[src/rtl/mac_seq.sv]
// mac_seq: sequences a dot product of up to DEPTH signed 8-bit operand pairs
// through an external multiply-accumulate unit.
//
// Ports:
//   clk, rst            clock; asynchronous active-high reset
//   wr_en, wr_addr      operand buffer write strobe/address (honoured in IDLE only)
//   wr_a, wr_b          signed operand A/B write data
//   start, len          begin a run of min(len,16) pairs (sampled in IDLE only)
//   busy                high in every state except IDLE
//   done                one-cycle pulse when result is valid
//   result              signed captured accumulator, held until next capture
//   mac_a, mac_b        signed operands driven to the external MAC
//   mac_clr_n           active-low clear to the external MAC
//   mac_acc             external MAC accumulator
//
// Build option: define MAC_SEQ_SAT_EN to saturate the captured value to
// [-32768, 32767] (sign-extended); otherwise mac_acc is captured unmodified.

module mac_seq #(
  parameter int unsigned DEPTH = 16
) (
  input  logic        clk,
  input  logic        rst,
  input  logic        wr_en,
  input  logic [3:0]  wr_addr,
  input  logic [7:0]  wr_a,
  input  logic [7:0]  wr_b,
  input  logic        start,
  input  logic [4:0]  len,
  output logic        busy,
  output logic        done,
  output logic [25:0] result,
  output logic [7:0]  mac_a,
  output logic [7:0]  mac_b,
  output logic        mac_clr_n,
  input  logic [25:0] mac_acc
);

  localparam int unsigned AW = 4;
  localparam int unsigned NW = 5;
  localparam int unsigned RW = 26;

  typedef enum logic [2:0] {
    S_IDLE,
    S_CLEAR,
    S_RUN,
    S_DRAIN,
    S_DONE
  } state_t;

  state_t        state_q, state_d;
  logic [NW-1:0] n_q, n_d;
  logic [NW-1:0] index_q, index_d;
  logic [RW-1:0] result_q, result_d;
  logic          done_q;
  logic          busy_q;

  logic [7:0] buf_a [DEPTH];
  logic [7:0] buf_b [DEPTH];

  // Value loaded into result at the end of DRAIN.
  function automatic logic [RW-1:0] capture(input logic [RW-1:0] acc);
`ifdef MAC_SEQ_SAT_EN
    if ($signed(acc) > $signed(RW'(32767))) begin
      return RW'(32767);
    end else if ($signed(acc) < $signed(-RW'(32768))) begin
      return -RW'(32768);
    end else begin
      return acc;
    end
`else
    return acc;
`endif
  endfunction

  // Operand buffer: no reset, so contents survive rst; writes only in IDLE.
  always_ff @(posedge clk) begin
    if (wr_en && (state_q == S_IDLE)) begin
      buf_a[wr_addr] <= wr_a;
      buf_b[wr_addr] <= wr_b;
    end
  end

  // Next-state and datapath updates.
  always_comb begin
    state_d  = state_q;
    n_d      = n_q;
    index_d  = index_q;
    result_d = result_q;
    unique case (state_q)
      S_IDLE: begin
        if (start) begin
          n_d     = (len > NW'(DEPTH)) ? NW'(DEPTH) : len;
          index_d = '0;
          state_d = S_CLEAR;
        end
      end
      S_CLEAR: begin
        state_d = (n_q != '0) ? S_RUN : S_DRAIN;
      end
      S_RUN: begin
        index_d = index_q + NW'(1);
        // index_d counts completed RUN cycles; leave after exactly n of them
        if (index_d == n_q) begin
          state_d = S_DRAIN;
        end
      end
      S_DRAIN: begin
        result_d = capture(mac_acc);
        state_d  = S_DONE;
      end
      S_DONE: begin
        state_d = S_IDLE;
      end
      default: begin
        state_d = S_IDLE;
      end
    endcase
  end

  // State, counters and registered status outputs.
  always_ff @(posedge clk or posedge rst) begin
    if (rst) begin
      state_q  <= S_IDLE;
      n_q      <= '0;
      index_q  <= '0;
      result_q <= '0;
      done_q   <= 1'b0;
      busy_q   <= 1'b0;
    end else begin
      state_q  <= state_d;
      n_q      <= n_d;
      index_q  <= index_d;
      result_q <= result_d;
      done_q   <= (state_d == S_DONE);
      busy_q   <= (state_d != S_IDLE);
    end
  end

  // MAC interface decodes from state and index only; buffer read is combinational.
  always_comb begin
    mac_clr_n = 1'b1;
    mac_a     = '0;
    mac_b     = '0;
    unique case (state_q)
      S_CLEAR: mac_clr_n = 1'b0;
      S_RUN: begin
        mac_a = buf_a[index_q[AW-1:0]];
        mac_b = buf_b[index_q[AW-1:0]];
      end
      default: begin
        mac_clr_n = 1'b1;
      end
    endcase
  end

  assign busy   = busy_q;
  assign done   = done_q;
  assign result = result_q;

endmodule

[config.mk]
export PLATFORM = asap7
export DESIGN_NAME = mac_seq
export DESIGN_NICKNAME = d
export VERILOG_FILES = /design/src/rtl/mac_seq.sv
export SDC_FILE = /design/constraint.sdc
export NUM_CORES = 1
export LEC_CHECK = 0
export BUFFER_PORTS_ARGS = -buffer_cell BUFx2_ASAP7_75t_R
export CAP_MARGIN = 20
export CORE_AREA = 3 3 21.3 21.5
export CORNER = BC
export DETAILED_ROUTE_END_ITERATION = 10
export DIE_AREA = 0 0 24.3 24.5
export PLACE_DENSITY = 0.86
export SYNTH_ARGS = -nofsm -noshare
export SYNTH_HDL_FRONTEND = slang
export SYNTH_SLANG_ARGS = --single-unit
[constraint.sdc]
# times in ps, capacitances in fF
create_clock -name clk -period 309 [get_ports clk]
set_clock_uncertainty 20 [all_clocks]
set_input_delay 61.8 -clock clk [delete_from_list [all_inputs] [get_ports clk]]
set_output_delay 61.8 -clock clk [all_outputs]
set_load 3 [all_outputs]
### Word-level counts from Yosys, hierarchy flattened

Memories as Yosys holds them, arrays and structs flattened.
Index checks and enable logic that the tools add are counted.

* $add $sub $neg: 1
* $lt $le $gt $ge: 1
* reduce and logical (&&, ||, !) cells: 7
* eq/ne operators: 6
* mux-type cells: 12

Operators by type and width (number)
* 8-bit two-way mux: 2
* 3-bit one-hot mux with 4 select lines: 1
* 5-bit two-way mux: 2
* 5-bit one-hot mux with 2 select lines: 1
* 3-bit by 2-bit equality test with 1-bit output (second input constant): 2
* 3-bit two-way mux: 2
* 5-bit by 1-bit adder with 5-bit output (second input constant): 1
* 5-bit equality test: 1
* 5-bit greater-than comparator (second input constant): 1
* 5-bit nonzero test: 1
* 1-bit two-way mux: 4
* 2-bit AND reduction: 2
* 3-bit by 1-bit equality test with 1-bit output (second input constant): 1
* 3-bit equality test (second input constant): 1
* 3-bit logical NOT: 1
* 3-bit nonzero test: 1
* 2-bit != test (second input constant): 1
* 2-bit nonzero test: 1
* 1-bit logical AND: 1

* word-level logic and storage cells: 35
* input port bits: 55
* memories kept: 2
* bits in writable memories: 256
* register bits: 41
* output and inout port bits: 45

Memory list
* buf_a: depth 16, bits a word 8, rd ports 1, clocked after Yosys merged registers in 0, wr ports 1, RTL line 58 `logic [7:0] buf_a [DEPTH];`
* buf_b: depth 16, bits a word 8, rd ports 1, clocked after Yosys merged registers in 0, wr ports 1, RTL line 59 `logic [7:0] buf_b [DEPTH];`

### Longest topological paths before layout

Gate-level depths: netlist of run 1.

* depth in word-level cells: 5
* mapped depth: 7
* depth with buffers taken out: 5

### Least setup slack after synthesis of run 1

No wires, ideal clock.

* path kind: reg-to-output
* start point: register index_q[0]
* end point: output port mac_a[0]
* required time: 227.2 ps
* path buffers: 3
* stages on the path, launching flop included: 8
* slack: 52.3 ps
* arrival: 174.9 ps
* path through: DFFASRHQNx1 -> BUFx6f -> BUFx6f -> BUFx3 -> NAND2x1 -> OA211x2 -> OA21x2 -> AO32x1

* longest elaborated chain between the ends: 2

Ends and longest elaborated chain
* from (decl): RTL line 53 `logic [NW-1:0] index_q, index_d;`
* from (signal assigned): RTL line 133 `index_q <= index_d;`
* memory 16 x 8 bit
* 8-bit two-way mux: RTL line 145 `unique case (state_q)`
* to (decl): RTL line 33 `output logic [7:0] mac_a,`

Every way passes these cells.

### Worst setup path after layout of run 1

* start point: register index_q[1]
* end point: output port mac_a[4]

Same word-level chain as after synthesis.

==> Flow_metrics.wiki, run 1 <==
{| class="wikitable"
! Metric !! Value
|-
| Result of the run || complete, but fails checks
|-
| Violations in the final reports || negative setup slack
|-
| Flip-flop and latch count after synthesis || 296
|-
| Remaining antenna violation count after routing || 0
|-
| Final critical-path share of the clock period || 1.20
|-
| TritonCTS clock tree || done
|-
| Class of the most critical hold timing path || input pin to flip-flop
|-
| Worst VDD drop || 8.99 mV
|-
| Register-to-register setup slack || 44 ps
|-
| Syn-to-layout area delta || 10.5%
|-
| Post-synth ARST share || 0.135
|-
| Total iterations of the first detailed-routing run || 4
|-
| Initial Utilization || 0.609
|-
| Cell variety after synth || 34
|-
| Final Power || 0.00823 W
|-
| Cell types with the largest area share after synthesis || DFFHQNx1_ASAP7_75t_R 37%, AO21x1_ASAP7_75t_R 12%, NOR2x1_ASAP7_75t_R 9.8%, DFFASRHQNx1_ASAP7_75t_R 7.5%, OA21x2_ASAP7_75t_R 4.7%
|-
| Critical Path Fanout Max || 46
|-
| Terminus of the critical flop-to-flop path || state_q[0]
|-
| Number of rows in the core area || 67
|-
| Number of placed cells counting well taps || 1695
|-
| Cell Count, Final, Fillers Out || 1813
|-
| Number of vias after detailed routing || 13.7k
|-
| Beginning of the worst register-to-register path || index_q[0]
|-
| Instance area at placement || 206 µm²
|-
| Clock tree root driver cell || BUFx4_ASAP7_75t_R
|-
| Detailed placement HPWL || 2630 µm
|-
| Iteration-0 DRC count of the detailed router || 310
|-
| DIE WIDTH || 24.3 µm
|-
| Number of buffer cells added on primary ports || 99
|-
| Post-synthesis sequential area ratio || 0.447
|-
| Vertical extent of the die || 24.5 µm
|-
| Worst EP arrival || 289 ps
|-
| H-tree Lvls || 2
|-
| Leakage Power || 136 nW
|-
| Critical path startpoint category || flip-flop
|-
| Slew Limit Fails || 0
|-
| Kind of end point of the critical path || output pin
|-
| Transition time at the pin with the least slew margin || 93.9 ps
|-
| Final-report setup violation count || 16
|-
| Vias per cell || 7.56
|-
| Worst min-delay path endpoint || buf_b[14][7]
|-
| Overall global routing resource usage || 0.0843
|-
| Weighted congestion at the end of routability-driven global placement || 0.561
|-
| Clock-pin slew on the worst setup and hold paths || 13 ps
|-
| Worst r2r path cells || 8
|-
| Antenna diodes || 0
|-
| Number of hold violations in the final report || 0
|-
| Max-Cap Viols || 0
|-
| Overflow left after global routing || 0
|-
| Share of Yosys cell area claimed by the top area cell type || 0.371
|-
| DRC errors left || 0
|-
| Fraction of final layout cells with drive strength greater than 1 || 0.332
|-
| Post-synthesis cell area || 201 µm²
|-
| Post-detailed-route wirelength per cell || 2.41 µm
|-
| Clock Latency Late Sink || 70 ps
|-
| Worst Slack Setup Final || -62.1 ps
|-
| Relative slew slack || 0.707
|-
| Final net count || 1709
|-
| Post-layout utilization of the core || 0.672
|-
| Time the worst path needs with I/O delays and setup || 371 ps
|-
| Worst hold path depth || 2
|-
| Main synth FF type || DFFHQNx1_ASAP7_75t_R
|-
| Class of the most critical setup path || flip-flop to output pin
|-
| Peak Freq || 2.69 GHz
|-
| Cell accounting for the most synthesized area || DFFHQNx1_ASAP7_75t_R
|-
| Final design instance area without fill || 222 µm²
|-
| Area of the core || 330 µm²
|-
| Worst Path Required || 227 ps
|-
| Unrepaired setup endpoints after global routing || true
|-
| First-pass GRT wire length || 6570 µm
|-
| Number of global-route vias before repair || 12.2k
|-
| Hold Worst Slack || 2.68 ps
|-
| Top-level port count || 100
|-
| Number of CTS-inserted buffers || 34
|-
| Post-Route WL || 4370 µm
|-
| Die outline area || 595 µm²
|-
| Hold path startpoint || wr_b[7]
|-
| Count of yosys warnings during synthesis || 1
|-
| Pin count of the biggest net entering global routing || 47
|-
| Power density over the cells || 37100 mW/mm²
|-
| Syn avg cell area || 0.132 µm²
|-
| Clock sinks || 296
|-
| Maximum count of clock buffers along a single path || 3
|-
| Gate Count Post-Synth || 1522
|}
==> cells in the mapped netlist, types with 2 or more instances <==
cell type                count
NAND2x1_ASAP7_75t_R         88
AND4x1_ASAP7_75t_R           2
BUFx4f_ASAP7_75t_R           6
AND2x2_ASAP7_75t_R          87
NOR2x1_ASAP7_75t_R         226
AOI22x1_ASAP7_75t_R         16
XNOR2x2_ASAP7_75t_R          7
BUFx3_ASAP7_75t_R           23
OR3x1_ASAP7_75t_R           24
AND3x4_ASAP7_75t_R           5
AND3x1_ASAP7_75t_R           4
INVx1_ASAP7_75t_R           94
AO32x1_ASAP7_75t_R          17
BUFx6f_ASAP7_75t_R          14
AND3x2_ASAP7_75t_R           3
BUFx12f_ASAP7_75t_R          3
AO21x2_ASAP7_75t_R          28
OR2x2_ASAP7_75t_R           28
OA211x2_ASAP7_75t_R         50
DFFASRHQNx1_ASAP7_75t_R     40
XOR2x2_ASAP7_75t_R           2
BUFx2_ASAP7_75t_R           75
AND2x4_ASAP7_75t_R          10
DFFHQNx1_ASAP7_75t_R       256
AO21x1_ASAP7_75t_R         278
OAI21x1_ASAP7_75t_R         36
OA21x2_ASAP7_75t_R          93
==> state kept, by name, indices dropped and copies added (netlist names) <==
signal,cells
buf_a,128
buf_b,128
result,26
index_q,5
n_q,5
state_q,2
busy,1
done,1
==> critical path, stage by stage, from the launching register on <==
cell and delay, ps:
DFFASRHQNx1_ASAP7_75t_R 47, INVx2_ASAP7_75t_R 14, BUFx12f_ASAP7_75t_R 18, OA211x2_ASAP7_75t_R 50, OR3x1_ASAP7_75t_R 20, AO32x1_ASAP7_75t_R 25, BUFx2_ASAP7_75t_R 19
==> final cells by class <==
| cell class | count | area, µm² |
|---|---|---|
| Clock buffer | 60 | 8.70 |
| Timing Repair Buffer | 177 | 16.6 |
| Multi-Input combinational cell | 1008 | 96.7 |
| Tie cell | 40 | 1.75 |
| Sequential cell | 296 | 89.8 |
| Tap cell | 134 | 3.91 |
| Clock inverter | 1 | 0.0729 |
| Timing Repair inverter | 1 | 0.0875 |
| Fill cell | 1493 | 108 |
| Inverter | 96 | 4.40 |
==> routing by layer <==
metal  up-vias  track usage  routed length [µm]
M7           -            0                   0
M5           0       0.0170                 120
M4          92       0.0231                 593
M3         966        0.167                2050
M2        7392        0.202                1610
M1        5263            -                   -
M6           0            0                   0
==> cells by family (layout without fill, tap and decap cells) <==
logic type      Yosys count  after routing  share of synthesized area
compound gates          519            519                      0.255
buf+inv                 217            335                     0.0759
other cells               1             40                   0.000218
simple gates            480            480                      0.215
xor+xnor                  9              9                    0.00718
flops                   296            296                      0.447
==> layout by cell type (no fill, tap or decap), drive strengths merged <==
master       n
NOR2       226
DFFHQN     256
OAI21       36
OA21        93
AND5         1
AND2        97
BUF        237
AND4         3
OA211       50
AND3        12
TIEHI       40
NAND2       88
XOR2         2
INV         98
AO221        1
AO21       306
XNOR2        7
AOI22       16
OR4          1
DFFASRHQN   40
AO32        17
OR3         24
OR2         28
==> report_power, final <==
group	switching, W	total, W	internal [W]
sequential	0.000547	0.00334	0.00280
clock	0.000509	0.00120	0.000694
combinational	0.00157	0.00369	0.00211
total	0.00263	0.00823	0.00560
==> how the worst max path moves through the flow <==
stage | depth (start not counted) | slack, ps | startpoint | end
after CTS | 7 | -46 | index_q[0] | mac_a[7]
after global routing | 6 | -62 | index_q[1] | mac_a[6]
final | 6 | -62 | index_q[1] | mac_a[4]
after detailed placement | 8 | 18 | index_q[0] | mac_a[3]
after global placement | 8 | 20 | index_q[0] | mac_a[3]
after floorplan | 7 | 52 | index_q[0] | mac_a[0]
==> through the flow <==
stage	setup WS [ps]	setup TNS (ps)
2_1_floorplan	52.3	0
3_3_place_gp	19.5	0
3_5_place_dp	18.3	0
4_1_cts	-45.7	-668
5_1_grt	-62.0	-913
6_report	-62.1	-842
==> repair_timing <==
action	4_1_cts	5_1_grt
resized for setup	41	21
setup endpoints to repair	16	16
setup buffers	6	8
cloned	3	7
hold buffers	33	0
pin swaps	3	6
hold endpoints to repair	34	0
Note: power is estimated with default switching activity, not from simulation.
==> run 2, diff against run 1 <==
==> config.mk (replaced) <==
export PLATFORM = asap7
export DESIGN_NAME = mac_seq
export DESIGN_NICKNAME = d
export VERILOG_FILES = /design/src/rtl/mac_seq.sv
export SDC_FILE = /design/constraint.sdc
export NUM_CORES = 1
export LEC_CHECK = 0
export ABC_AREA = 1
export BUFFER_PORTS_ARGS = -buffer_cell BUFx2_ASAP7_75t_R
export CAP_MARGIN = 20
export CORE_AREA = 3 3 22.3 22.5
export CORNER = BC
export DETAILED_ROUTE_END_ITERATION = 10
export DIE_AREA = 0 0 25.3 25.5
export PLACE_DENSITY = 0.86
export RECOVER_POWER = 50
export SYNTH_ARGS = -nofsm -noshare
export SYNTH_HDL_FRONTEND = slang
export SYNTH_SLANG_ARGS = --single-unit
==> run 2 against run 1 <==
The run still ends with negative setup slack unresolved. Setup slack better by 20 ps. Non-clock buffer count grew 40. Register-to-register slack got worse by 21 ps. Global-route usage is 1.0 points higher. Power is essentially flat. Cell count increased by 12%. Wire length increased by 19%. Via count rose by 15%. Fmax is 5.8% higher. Count of clock-buffer cells in the layout down 7.
==> Flow_metrics.wiki, run 2 <==
{| class="wikitable"
! Metric !! Value
|-
| Reported net switching power || 0.00310 W (+18%)
|-
| H-tree Lvls || 2 (unchanged)
|-
| Slew Limit Fails || 0 (unchanged)
|-
| Final net count || 1919 (+12%)
|-
| Syn avg cell area || 0.131 µm² (-1.1%)
|-
| Clock tree root driver cell || BUFx4_ASAP7_75t_R
|-
| Relative contribution of sequential cells to total power || 0.378 (-0.028)
|-
| Gate Count Post-Synth || 1708 (+12%)
|-
| Unrepaired setup endpoints after global routing || true
|-
| Peak Freq || 2.85 GHz (+5.8%)
|-
| Clock-pin slew on the worst setup and hold paths || 12 ps (about the same)
|-
| Final design instance area without fill || 244 µm² (+10%)
|-
| Count of yosys warnings during synthesis || 1 (unchanged)
|-
| Int Power || 0.00514 W (-8.3%)
|-
| Cell Count, Final, Fillers Out || 2026 (+12%)
|-
| Post-synthesis cell area || 223 µm² (+11%)
|-
| Share of Yosys cell area claimed by the top area cell type || 0.335 (-0.0368)
|-
| Weighted congestion at the end of routability-driven global placement || 0.583 (+3.8%)
|-
| Share of power burned in combinational logic || 0.488 (+0.040)
|-
| Final critical-path share of the clock period || 1.13 (-0.0662)
|-
| Worst Slack Setup Final || -41.7 ps (+20.4 ps)
|-
| Placement-stage worst setup slack || 13.2 ps (-5.15 ps)
|-
| Commonest cells after routing, fill and taps aside || 348 x AO21x1_ASAP7_75t_R, 292 x OAI21x1_ASAP7_75t_R, 256 x DFFHQNx1_ASAP7_75t_R, 201 x NAND2x1_ASAP7_75t_R, 188 x INVx1_ASAP7_75t_R
|-
| Violations in the final reports || negative setup slack
|-
| First-pass GRT wire length || 7870 µm (+20%)
|-
| DIE WIDTH || 25.3 µm (+4.1%)
|-
| Overall global routing resource usage || 0.0945 (+0.0102)
|-
| Relative slew slack || 0.489 (-0.218)
|-
| Dominant cell by count in the synthesized netlist || AO21x1_ASAP7_75t_R
|-
| Cell types with the largest area share after synthesis || DFFHQNx1_ASAP7_75t_R 33%, OAI21x1_ASAP7_75t_R 15%, AO21x1_ASAP7_75t_R 14%, NAND2x1_ASAP7_75t_R 8.0%, DFFASRHQNx1_ASAP7_75t_R 6.8%
|-
| Fill cell count || 1697 (+14%)
|-
| Final-report setup violation count || 16 (unchanged)
|-
| Die outline area || 645 µm² (+8.4%)
|-
| Vertical extent of the die || 25.5 µm (+4.1%)
|-
| TritonCTS clock tree || done
|-
| Worst Path Required || 227 ps (about the same)
|-
| Remaining antenna violation count after routing || 0 (unchanged)
|-
| Number of global-route vias before repair || 14.1k (+16%)
|-
| Top-level port count || 100 (unchanged)
|-
| Power density over the cells || 33700 mW/mm² (-9.1%)
|-
| Area of the core || 369 µm² (+12%)
|-
| Number of CTS-inserted buffers || 35 (+2.9%)
|-
| Class of the most critical setup path || flip-flop to output pin
|-
| Area occupied by multi-input gates || 111 µm² (+15%)
|-
| Cell accounting for the most synthesized area || DFFHQNx1_ASAP7_75t_R
|-
| Clock sinks || 296 (unchanged)
|-
| Iteration-0 DRC count of the detailed router || 295 (-4.8%)
|-
| DRC errors left || 0 (unchanged)
|-
| Area taken by flip-flops and latches || 89.8 µm² (unchanged)
|-
| Vias per cell || 7.78 (+2.9%)
|-
| Time the worst path needs with I/O delays and setup || 351 ps (-20.4 ps)
|-
| Max-Cap Viols || 0 (unchanged)
|-
| Critical path startpoint category || flip-flop
|-
| Clock power share || 0.135 (-0.011)
|-
| Transition time at the pin with the least slew margin || 164 ps (+69.8 ps)
|-
| Number of hold violations in the final report || 0 (unchanged)
|-
| Switching power as a share of total power || 0.376 (+0.0566)
|-
| Post-detailed-route wirelength per cell || 2.56 µm (+6.1%)
|-
| Post-route setup TNS || -586 ps (+256 ps)
|-
| Total iterations of the first detailed-routing run || 4 (unchanged)
|-
| Number of buffer cells added on primary ports || 99 (unchanged)
|-
| Instance area at placement || 230 µm² (+12%)
|-
| Main synth FF type || DFFHQNx1_ASAP7_75t_R
|-
| Number of rows in the core area || 71 (+6.0%)
|-
| Syn-to-layout area delta || 9.58%
|-
| Kind of end point of the critical path || output pin
|-
| Hold Worst Slack || 5.69 ps (+3.01 ps)
|-
| Worst EP arrival || 269 ps (-20 ps)
|-
| Post-synth ARST share || 0.135 (unchanged)
|-
| Number of vias after detailed routing || 15.8k (+15%)
|-
| Clock Latency Late Sink || 71 ps (about the same)
|-
| Post-synth top cells || 348 x AO21x1_ASAP7_75t_R, 292 x OAI21x1_ASAP7_75t_R, 256 x DFFHQNx1_ASAP7_75t_R
|-
| Leakage Power || 140 nW (+3.3%)
|-
| Number of placed cells counting well taps || 1912 (+13%)
|-
| Maximum count of clock buffers along a single path || 3 (unchanged)
|-
| Detailed placement HPWL || 3430 µm (+30%)
|-
| Post-Route WL || 5190 µm (+19%)
|-
| Post-synthesis sequential area ratio || 0.403 (-0.0443)
|-
| Leading cell type in the layout, fill and taps excluded || AO21x1_ASAP7_75t_R
|-
| Worst VDD drop || 9.36 mV (+4.1%)
|-
| Initial Utilization || 0.605 (-0.00337)
|-
| Flip-flop and latch count after synthesis || 296 (unchanged)
|-
| Cell variety after synth || 29 (-15%)
|-
| Result of the run || complete, but fails checks
|-
| Overflow left after global routing || 0 (unchanged)
|-
| Fraction of final layout cells with drive strength greater than 1 || 0.200 (-0.132)
|-
| Critical Path Fanout Max || 33 (-28%)
|-
| Class of the most critical hold timing path || input pin to flip-flop
|-
| Antenna diodes || 0 (unchanged)
|-
| Pin count of the biggest net entering global routing || 41 (-13%)
|}
run 2: final timing paths:
path | depth (start not counted) | slack (ps) | end | startpoint
min in group asynchronous | 4 | 22 | busy | rst
worst max register to register | 8 | 23 | buf_b[6][3] | state_q[0]
worst min register to register | 2 | 23 | buf_a[13][0] | buf_a[13][0]
worst min-delay path | 4 | 6 | result[19] | mac_acc[19]
max in group asynchronous | 4 | 218 | result[11] | rst
worst max-delay path | 8 | -42 | mac_a[3] | index_q[1]
run 2: layer usage:
metal  wire [µm]  track usage  up-vias
M4           914       0.0384      110
M7             0            0        -
M6             0            0        0
M1             -            -     5866
M5           100       0.0157        2
M2          1680        0.217     8500
M3          2490        0.188     1287
run 2: area by class of cell:
type,instances,share of cell area
inverter,193,0.0353
multi-input combinational,1079,0.456
tap,142,0.0169
clock buffer,53,0.0308
timing repair buffer,217,0.0849
sequential,296,0.367
timing repair inverter,2,0.000775
clock inverter,4,0.00119
tie,40,0.00716
run 2: metrics by stage:
stage               power [W]  utilization
floorplan             0.00647            -
global placement      0.00687        0.623
detailed placement    0.00693        0.623
CTS                   0.00818        0.661
global route          0.00848        0.663
finish                0.00824        0.663
run 2: cell families (layout without fill, tap and decap cells):
family,Yosys count,after routing,share of synthesized area
AO/OA/AOI/OAI,735,735,0.339
buffers and inverters,332,469,0.0983
other,1,40,0.000196
flip-flops,296,296,0.403
AND/OR/NAND/NOR,341,341,0.158
XOR/XNOR,3,3,0.00216
run 2: worst max-delay path: stages, from the launching register on:
cell and delay (ps):
DFFASRHQNx1_ASAP7_75t_R 48, INVx2_ASAP7_75t_R 13, BUFx12f_ASAP7_75t_R 17, AO21x1_ASAP7_75t_R 23, AO21x1_ASAP7_75t_R 17, AOI21x1_ASAP7_75t_R 11, OAI21x1_ASAP7_75t_R 11, AOI21x1_ASAP7_75t_R 19
BUFx3_ASAP7_75t_R 20
run 2: power groups by stage:
stage / clock network, W / logic (W) / registers [W]
6_report: 0.00111 / 0.00402 / 0.00311
5_1_grt: 0.00116 / 0.00418 / 0.00314
4_1_cts: 0.00111 / 0.00397 / 0.00310
3_5_place_dp: 0 / 0.00378 / 0.00315
3_3_place_gp: 0 / 0.00373 / 0.00314
2_1_floorplan: 0 / 0.00336 / 0.00311
run 2: repair_timing:
action | CTS | global route
setup buffers | 2 | 1
gates resized for setup | 56 | 12
endpoints found under the hold margin | 46 | 0
pin swaps | 12 | 7
hold buffers | 42 | 0
gates cloned | 8 | 4
endpoints found under the setup margin | 16 | 16
==> run 3, diff against run 2 <==
--- a/config.mk
+++ b/config.mk
@@ -14,6 +14,7 @@
 export DIE_AREA = 0 0 25.3 25.5
 export PLACE_DENSITY = 0.86
 export RECOVER_POWER = 50
+export SKIP_LAST_GASP = 1
 export SYNTH_ARGS = -nofsm -noshare
 export SYNTH_HDL_FRONTEND = slang
 export SYNTH_SLANG_ARGS = --single-unit
==> run 3 against run 2 <==
Wire length increased by 0.25%. Register-to-register slack barely moved. Die area is the same. The run still ends with negative setup slack unresolved. Critical path type unchanged. Fmax grew 0.26%. Combinational power is essentially flat.
==> Flow_metrics.wiki, run 3 (synthesis gave the netlist of run 2 again) <==
{| class="wikitable"
! Metric !! Value
|-
| Cell class contributing the biggest share of worst-path delay || compound AO/OA/AOI/OAI gates
|-
| Critical Path Fanout Max || 33 (unchanged)
|-
| Slew Limit Fails || 0 (unchanged)
|-
| Transition time at the pin with the least slew margin || 164 ps (+0.405 ps)
|-
| Overall global routing resource usage || 0.0945 (about the same)
|-
| Hold Worst Slack || 5.32 ps (-0.374 ps)
|-
| Syn-to-layout area delta || 9.57% (about the same)
|-
| Leading cell type in the layout, fill and taps excluded || AO21x1_ASAP7_75t_R
|-
| Result of the run || complete, but fails checks
|-
| Area of the core || 369 µm² (unchanged)
|-
| Wire length on M3 || 2490 µm (+0.32%)
|-
| Number of CTS-inserted buffers || 35 (unchanged)
|-
| Worst Slack Setup Final || -40.7 ps (+0.905 ps)
|-
| Power density over the cells || 33700 mW/mm² (about the same)
|-
| Post-layout utilization of the core || 0.663 (about the same)
|-
| Placement-stage worst setup slack || 13.2 ps (unchanged)
|-
| Commonest cells after routing, fill and taps aside || 348 x AO21x1_ASAP7_75t_R, 292 x OAI21x1_ASAP7_75t_R, 256 x DFFHQNx1_ASAP7_75t_R, 201 x NAND2x1_ASAP7_75t_R, 188 x INVx1_ASAP7_75t_R
|-
| Total routed wire length on the M2 layer || 1690 µm (+0.36%)
|-
| Register-to-register setup slack || 23 ps (about the same)
|-
| Kind of end point of the critical path || output pin
|-
| Initial Utilization || 0.605 (unchanged)
|-
| Weighted congestion at the end of routability-driven global placement || 0.583 (unchanged)
|-
| Unrepaired setup endpoints after global routing || true
|-
| Leakage Power || 140 nW (about the same)
|-
| Terminus of the critical flop-to-flop path || buf_b[6][6]
|-
| TritonCTS clock tree || done
|-
| Post-detailed-route wirelength per cell || 2.56 µm (+0.20%)
|-
| Number of rows in the core area || 71 (unchanged)
|-
| Share of power burned in combinational logic || 0.488 (about the same)
|-
| Remaining antenna violation count after routing || 0 (unchanged)
|-
| Clock power share || 0.135 (about the same)
|-
| Overflow left after global routing || 0 (unchanged)
|-
| Critical path startpoint category || flip-flop
|-
| Instance area at placement || 230 µm² (unchanged)
|-
| Switching power as a share of total power || 0.376 (about the same)
|-
| Total iterations of the first detailed-routing run || 4 (unchanged)
|-
| Worst EP arrival || 268 ps (about the same)
|-
| First-pass GRT wire length || 7870 µm (unchanged)
|-
| Worst hold path depth || 4 (unchanged)
|-
| Post-route setup TNS || -584 ps (+2.03 ps)
|-
| Clock sinks || 296 (unchanged)
|-
| Relative slew slack || 0.487 (-0.00127)
|-
| Total length of routed M4 wires || 909 µm (-0.55%)
|-
| Final critical-path share of the clock period || 1.13 (-0.00293)
|-
| Max-Cap Viols || 0 (unchanged)
|-
| Die outline area || 645 µm² (unchanged)
|-
| Violations in the final reports || negative setup slack
|-
| Clock tree root driver cell || BUFx4_ASAP7_75t_R
|-
| Final-report setup violation count || 16 (unchanged)
|-
| Pin count of the biggest net entering global routing || 41 (unchanged)
|-
| Final net count || 1920 (+0.052%)
|-
| Time the worst path needs with I/O delays and setup || 350 ps (-0.906 ps)
|-
| Post-Route WL || 5200 µm (+0.25%)
|-
| Worst Path Required || 227 ps (about the same)
|-
| Hold path startpoint || mac_acc[25]
|-
| Number of vias after detailed routing || 15.8k (+0.51%)
|-
| Class of the most critical setup path || flip-flop to output pin
|-
| Relative contribution of sequential cells to total power || 0.378 (about the same)
|-
| Reported net switching power || 0.00310 W (about the same)
|-
| Highest cell delay on the worst timing path || 48 ps (about the same)
|-
| Number of buffer cells added on primary ports || 99 (unchanged)
|-
| Final design instance area without fill || 244 µm² (about the same)
|-
| Worst r2r path cells || 8 (unchanged)
|-
| Top-level port count || 100 (unchanged)
|-
| Vertical extent of the die || 25.5 µm (unchanged)
|-
| Critical Path Slowest Stage Cell || DFFASRHQNx1_ASAP7_75t_R
|-
| Number of global-route vias before repair || 14.1k (+0.071%)
|-
| DRC errors left || 0 (unchanged)
|-
| Vias per cell || 7.82 (+0.46%)
|-
| Number of hold violations in the final report || 0 (unchanged)
|-
| Int Power || 0.00514 W (about the same)
|-
| Class of the most critical hold timing path || input pin to flip-flop
|-
| DIE WIDTH || 25.3 µm (unchanged)
|-
| Crit path buffers/inverters || 3 (unchanged)
|-
| Beginning of the worst register-to-register path || state_q[0]
|-
| Worst min-delay path endpoint || result[25]
|-
| Clock-pin slew on the worst setup and hold paths || 12 ps (about the same)
|-
| Fraction of final layout cells with drive strength greater than 1 || 0.201 (+0.000424)
|-
| H-tree Lvls || 2 (unchanged)
|-
| Iteration-0 DRC count of the detailed router || 315 (+6.8%)
|-
| Maximum count of clock buffers along a single path || 3 (unchanged)
|-
| Worst path cell trace || INVx2 -> BUFx12f -> AO21x1 -> AO21x1 -> AOI21x1 -> OAI21x1 -> AOI21x1 -> BUFx3
|-
| Clock Latency Late Sink || 71 ps (about the same)
|-
| Count of cell instances traversed by the critical path || 8 (unchanged)
|-
| Worst VDD drop || 9.07 mV (-3.2%)
|-
| Detailed placement HPWL || 3430 µm (unchanged)
|-
| Antenna diodes || 0 (unchanged)
|-
| Peak Freq || 2.86 GHz (+0.26%)
|}
-- run 3: worst max-delay path by stage --
stage / endpoint / from / slack (ps)
2_1_floorplan: mac_a[0] / state_q[0] / 45
3_3_place_gp: mac_b[6] / index_q[0] / 17
3_5_place_dp: mac_b[5] / index_q[0] / 13
4_1_cts: mac_a[2] / index_q[0] / -36
5_1_grt: mac_a[0] / index_q[0] / -50
6_report: mac_a[3] / index_q[1] / -41
-- run 3: power groups by stage --
stage / clock (W) / sequential, W / combinational, W
6_report: 0.00111 / 0.00311 / 0.00402
5_1_grt: 0.00116 / 0.00314 / 0.00418
4_1_cts: 0.00111 / 0.00310 / 0.00396
3_5_place_dp: 0 / 0.00315 / 0.00378
3_3_place_gp: 0 / 0.00314 / 0.00373
2_1_floorplan: 0 / 0.00311 / 0.00336
-- run 3: timing repair --
action                     in CTS  in global routing
hold buffers                   42                  0
pin swaps                       6                  7
hold endpoints to repair       46                  0
setup buffers                   2                  1
resized for setup              55                 11
setup endpoints to repair      16                 16
cloned                          8                  5
-- run 3: worst min-delay path, stage by stage --
cell                delay, ps
BUFx2_ASAP7_75t_R          11
BUFx2_ASAP7_75t_R          13
AND3x1_ASAP7_75t_R         11
AO21x1_ASAP7_75t_R         12
-- run 3: final cells by class --
cell class,count,area (µm²)
fillers,1695,124
multi-input cells,1079,111
flip-flops and latches,296,89.8
repair buffers,218,20.7
inverters,193,8.63
clock buffers,53,7.52
well taps,142,4.14
tie cells,40,1.75
clock inverters,4,0.292
repair inverters,2,0.175
-- run 3: through the flow --
stage / power (W) / cells
floorplan: 0.00647 / 1747
global placement: 0.00687 / 1912
detailed placement: 0.00693 / 1912
CTS: 0.00817 / 2021
global route: 0.00848 / 2027
finish: 0.00824 / 2027
-- run 3: per-layer routing --
metal / part of all wire / global-route usage / vias to the layer above
M4: 0.17 / 0.0384 / 129
M7: 0 / 0 / -
M2: 0.32 / 0.217 / 8501
M6: 0.00019 / 0 / 0
M1: - / - / 5868
M3: 0.48 / 0.188 / 1344
M5: 0.020 / 0.0157 / 4
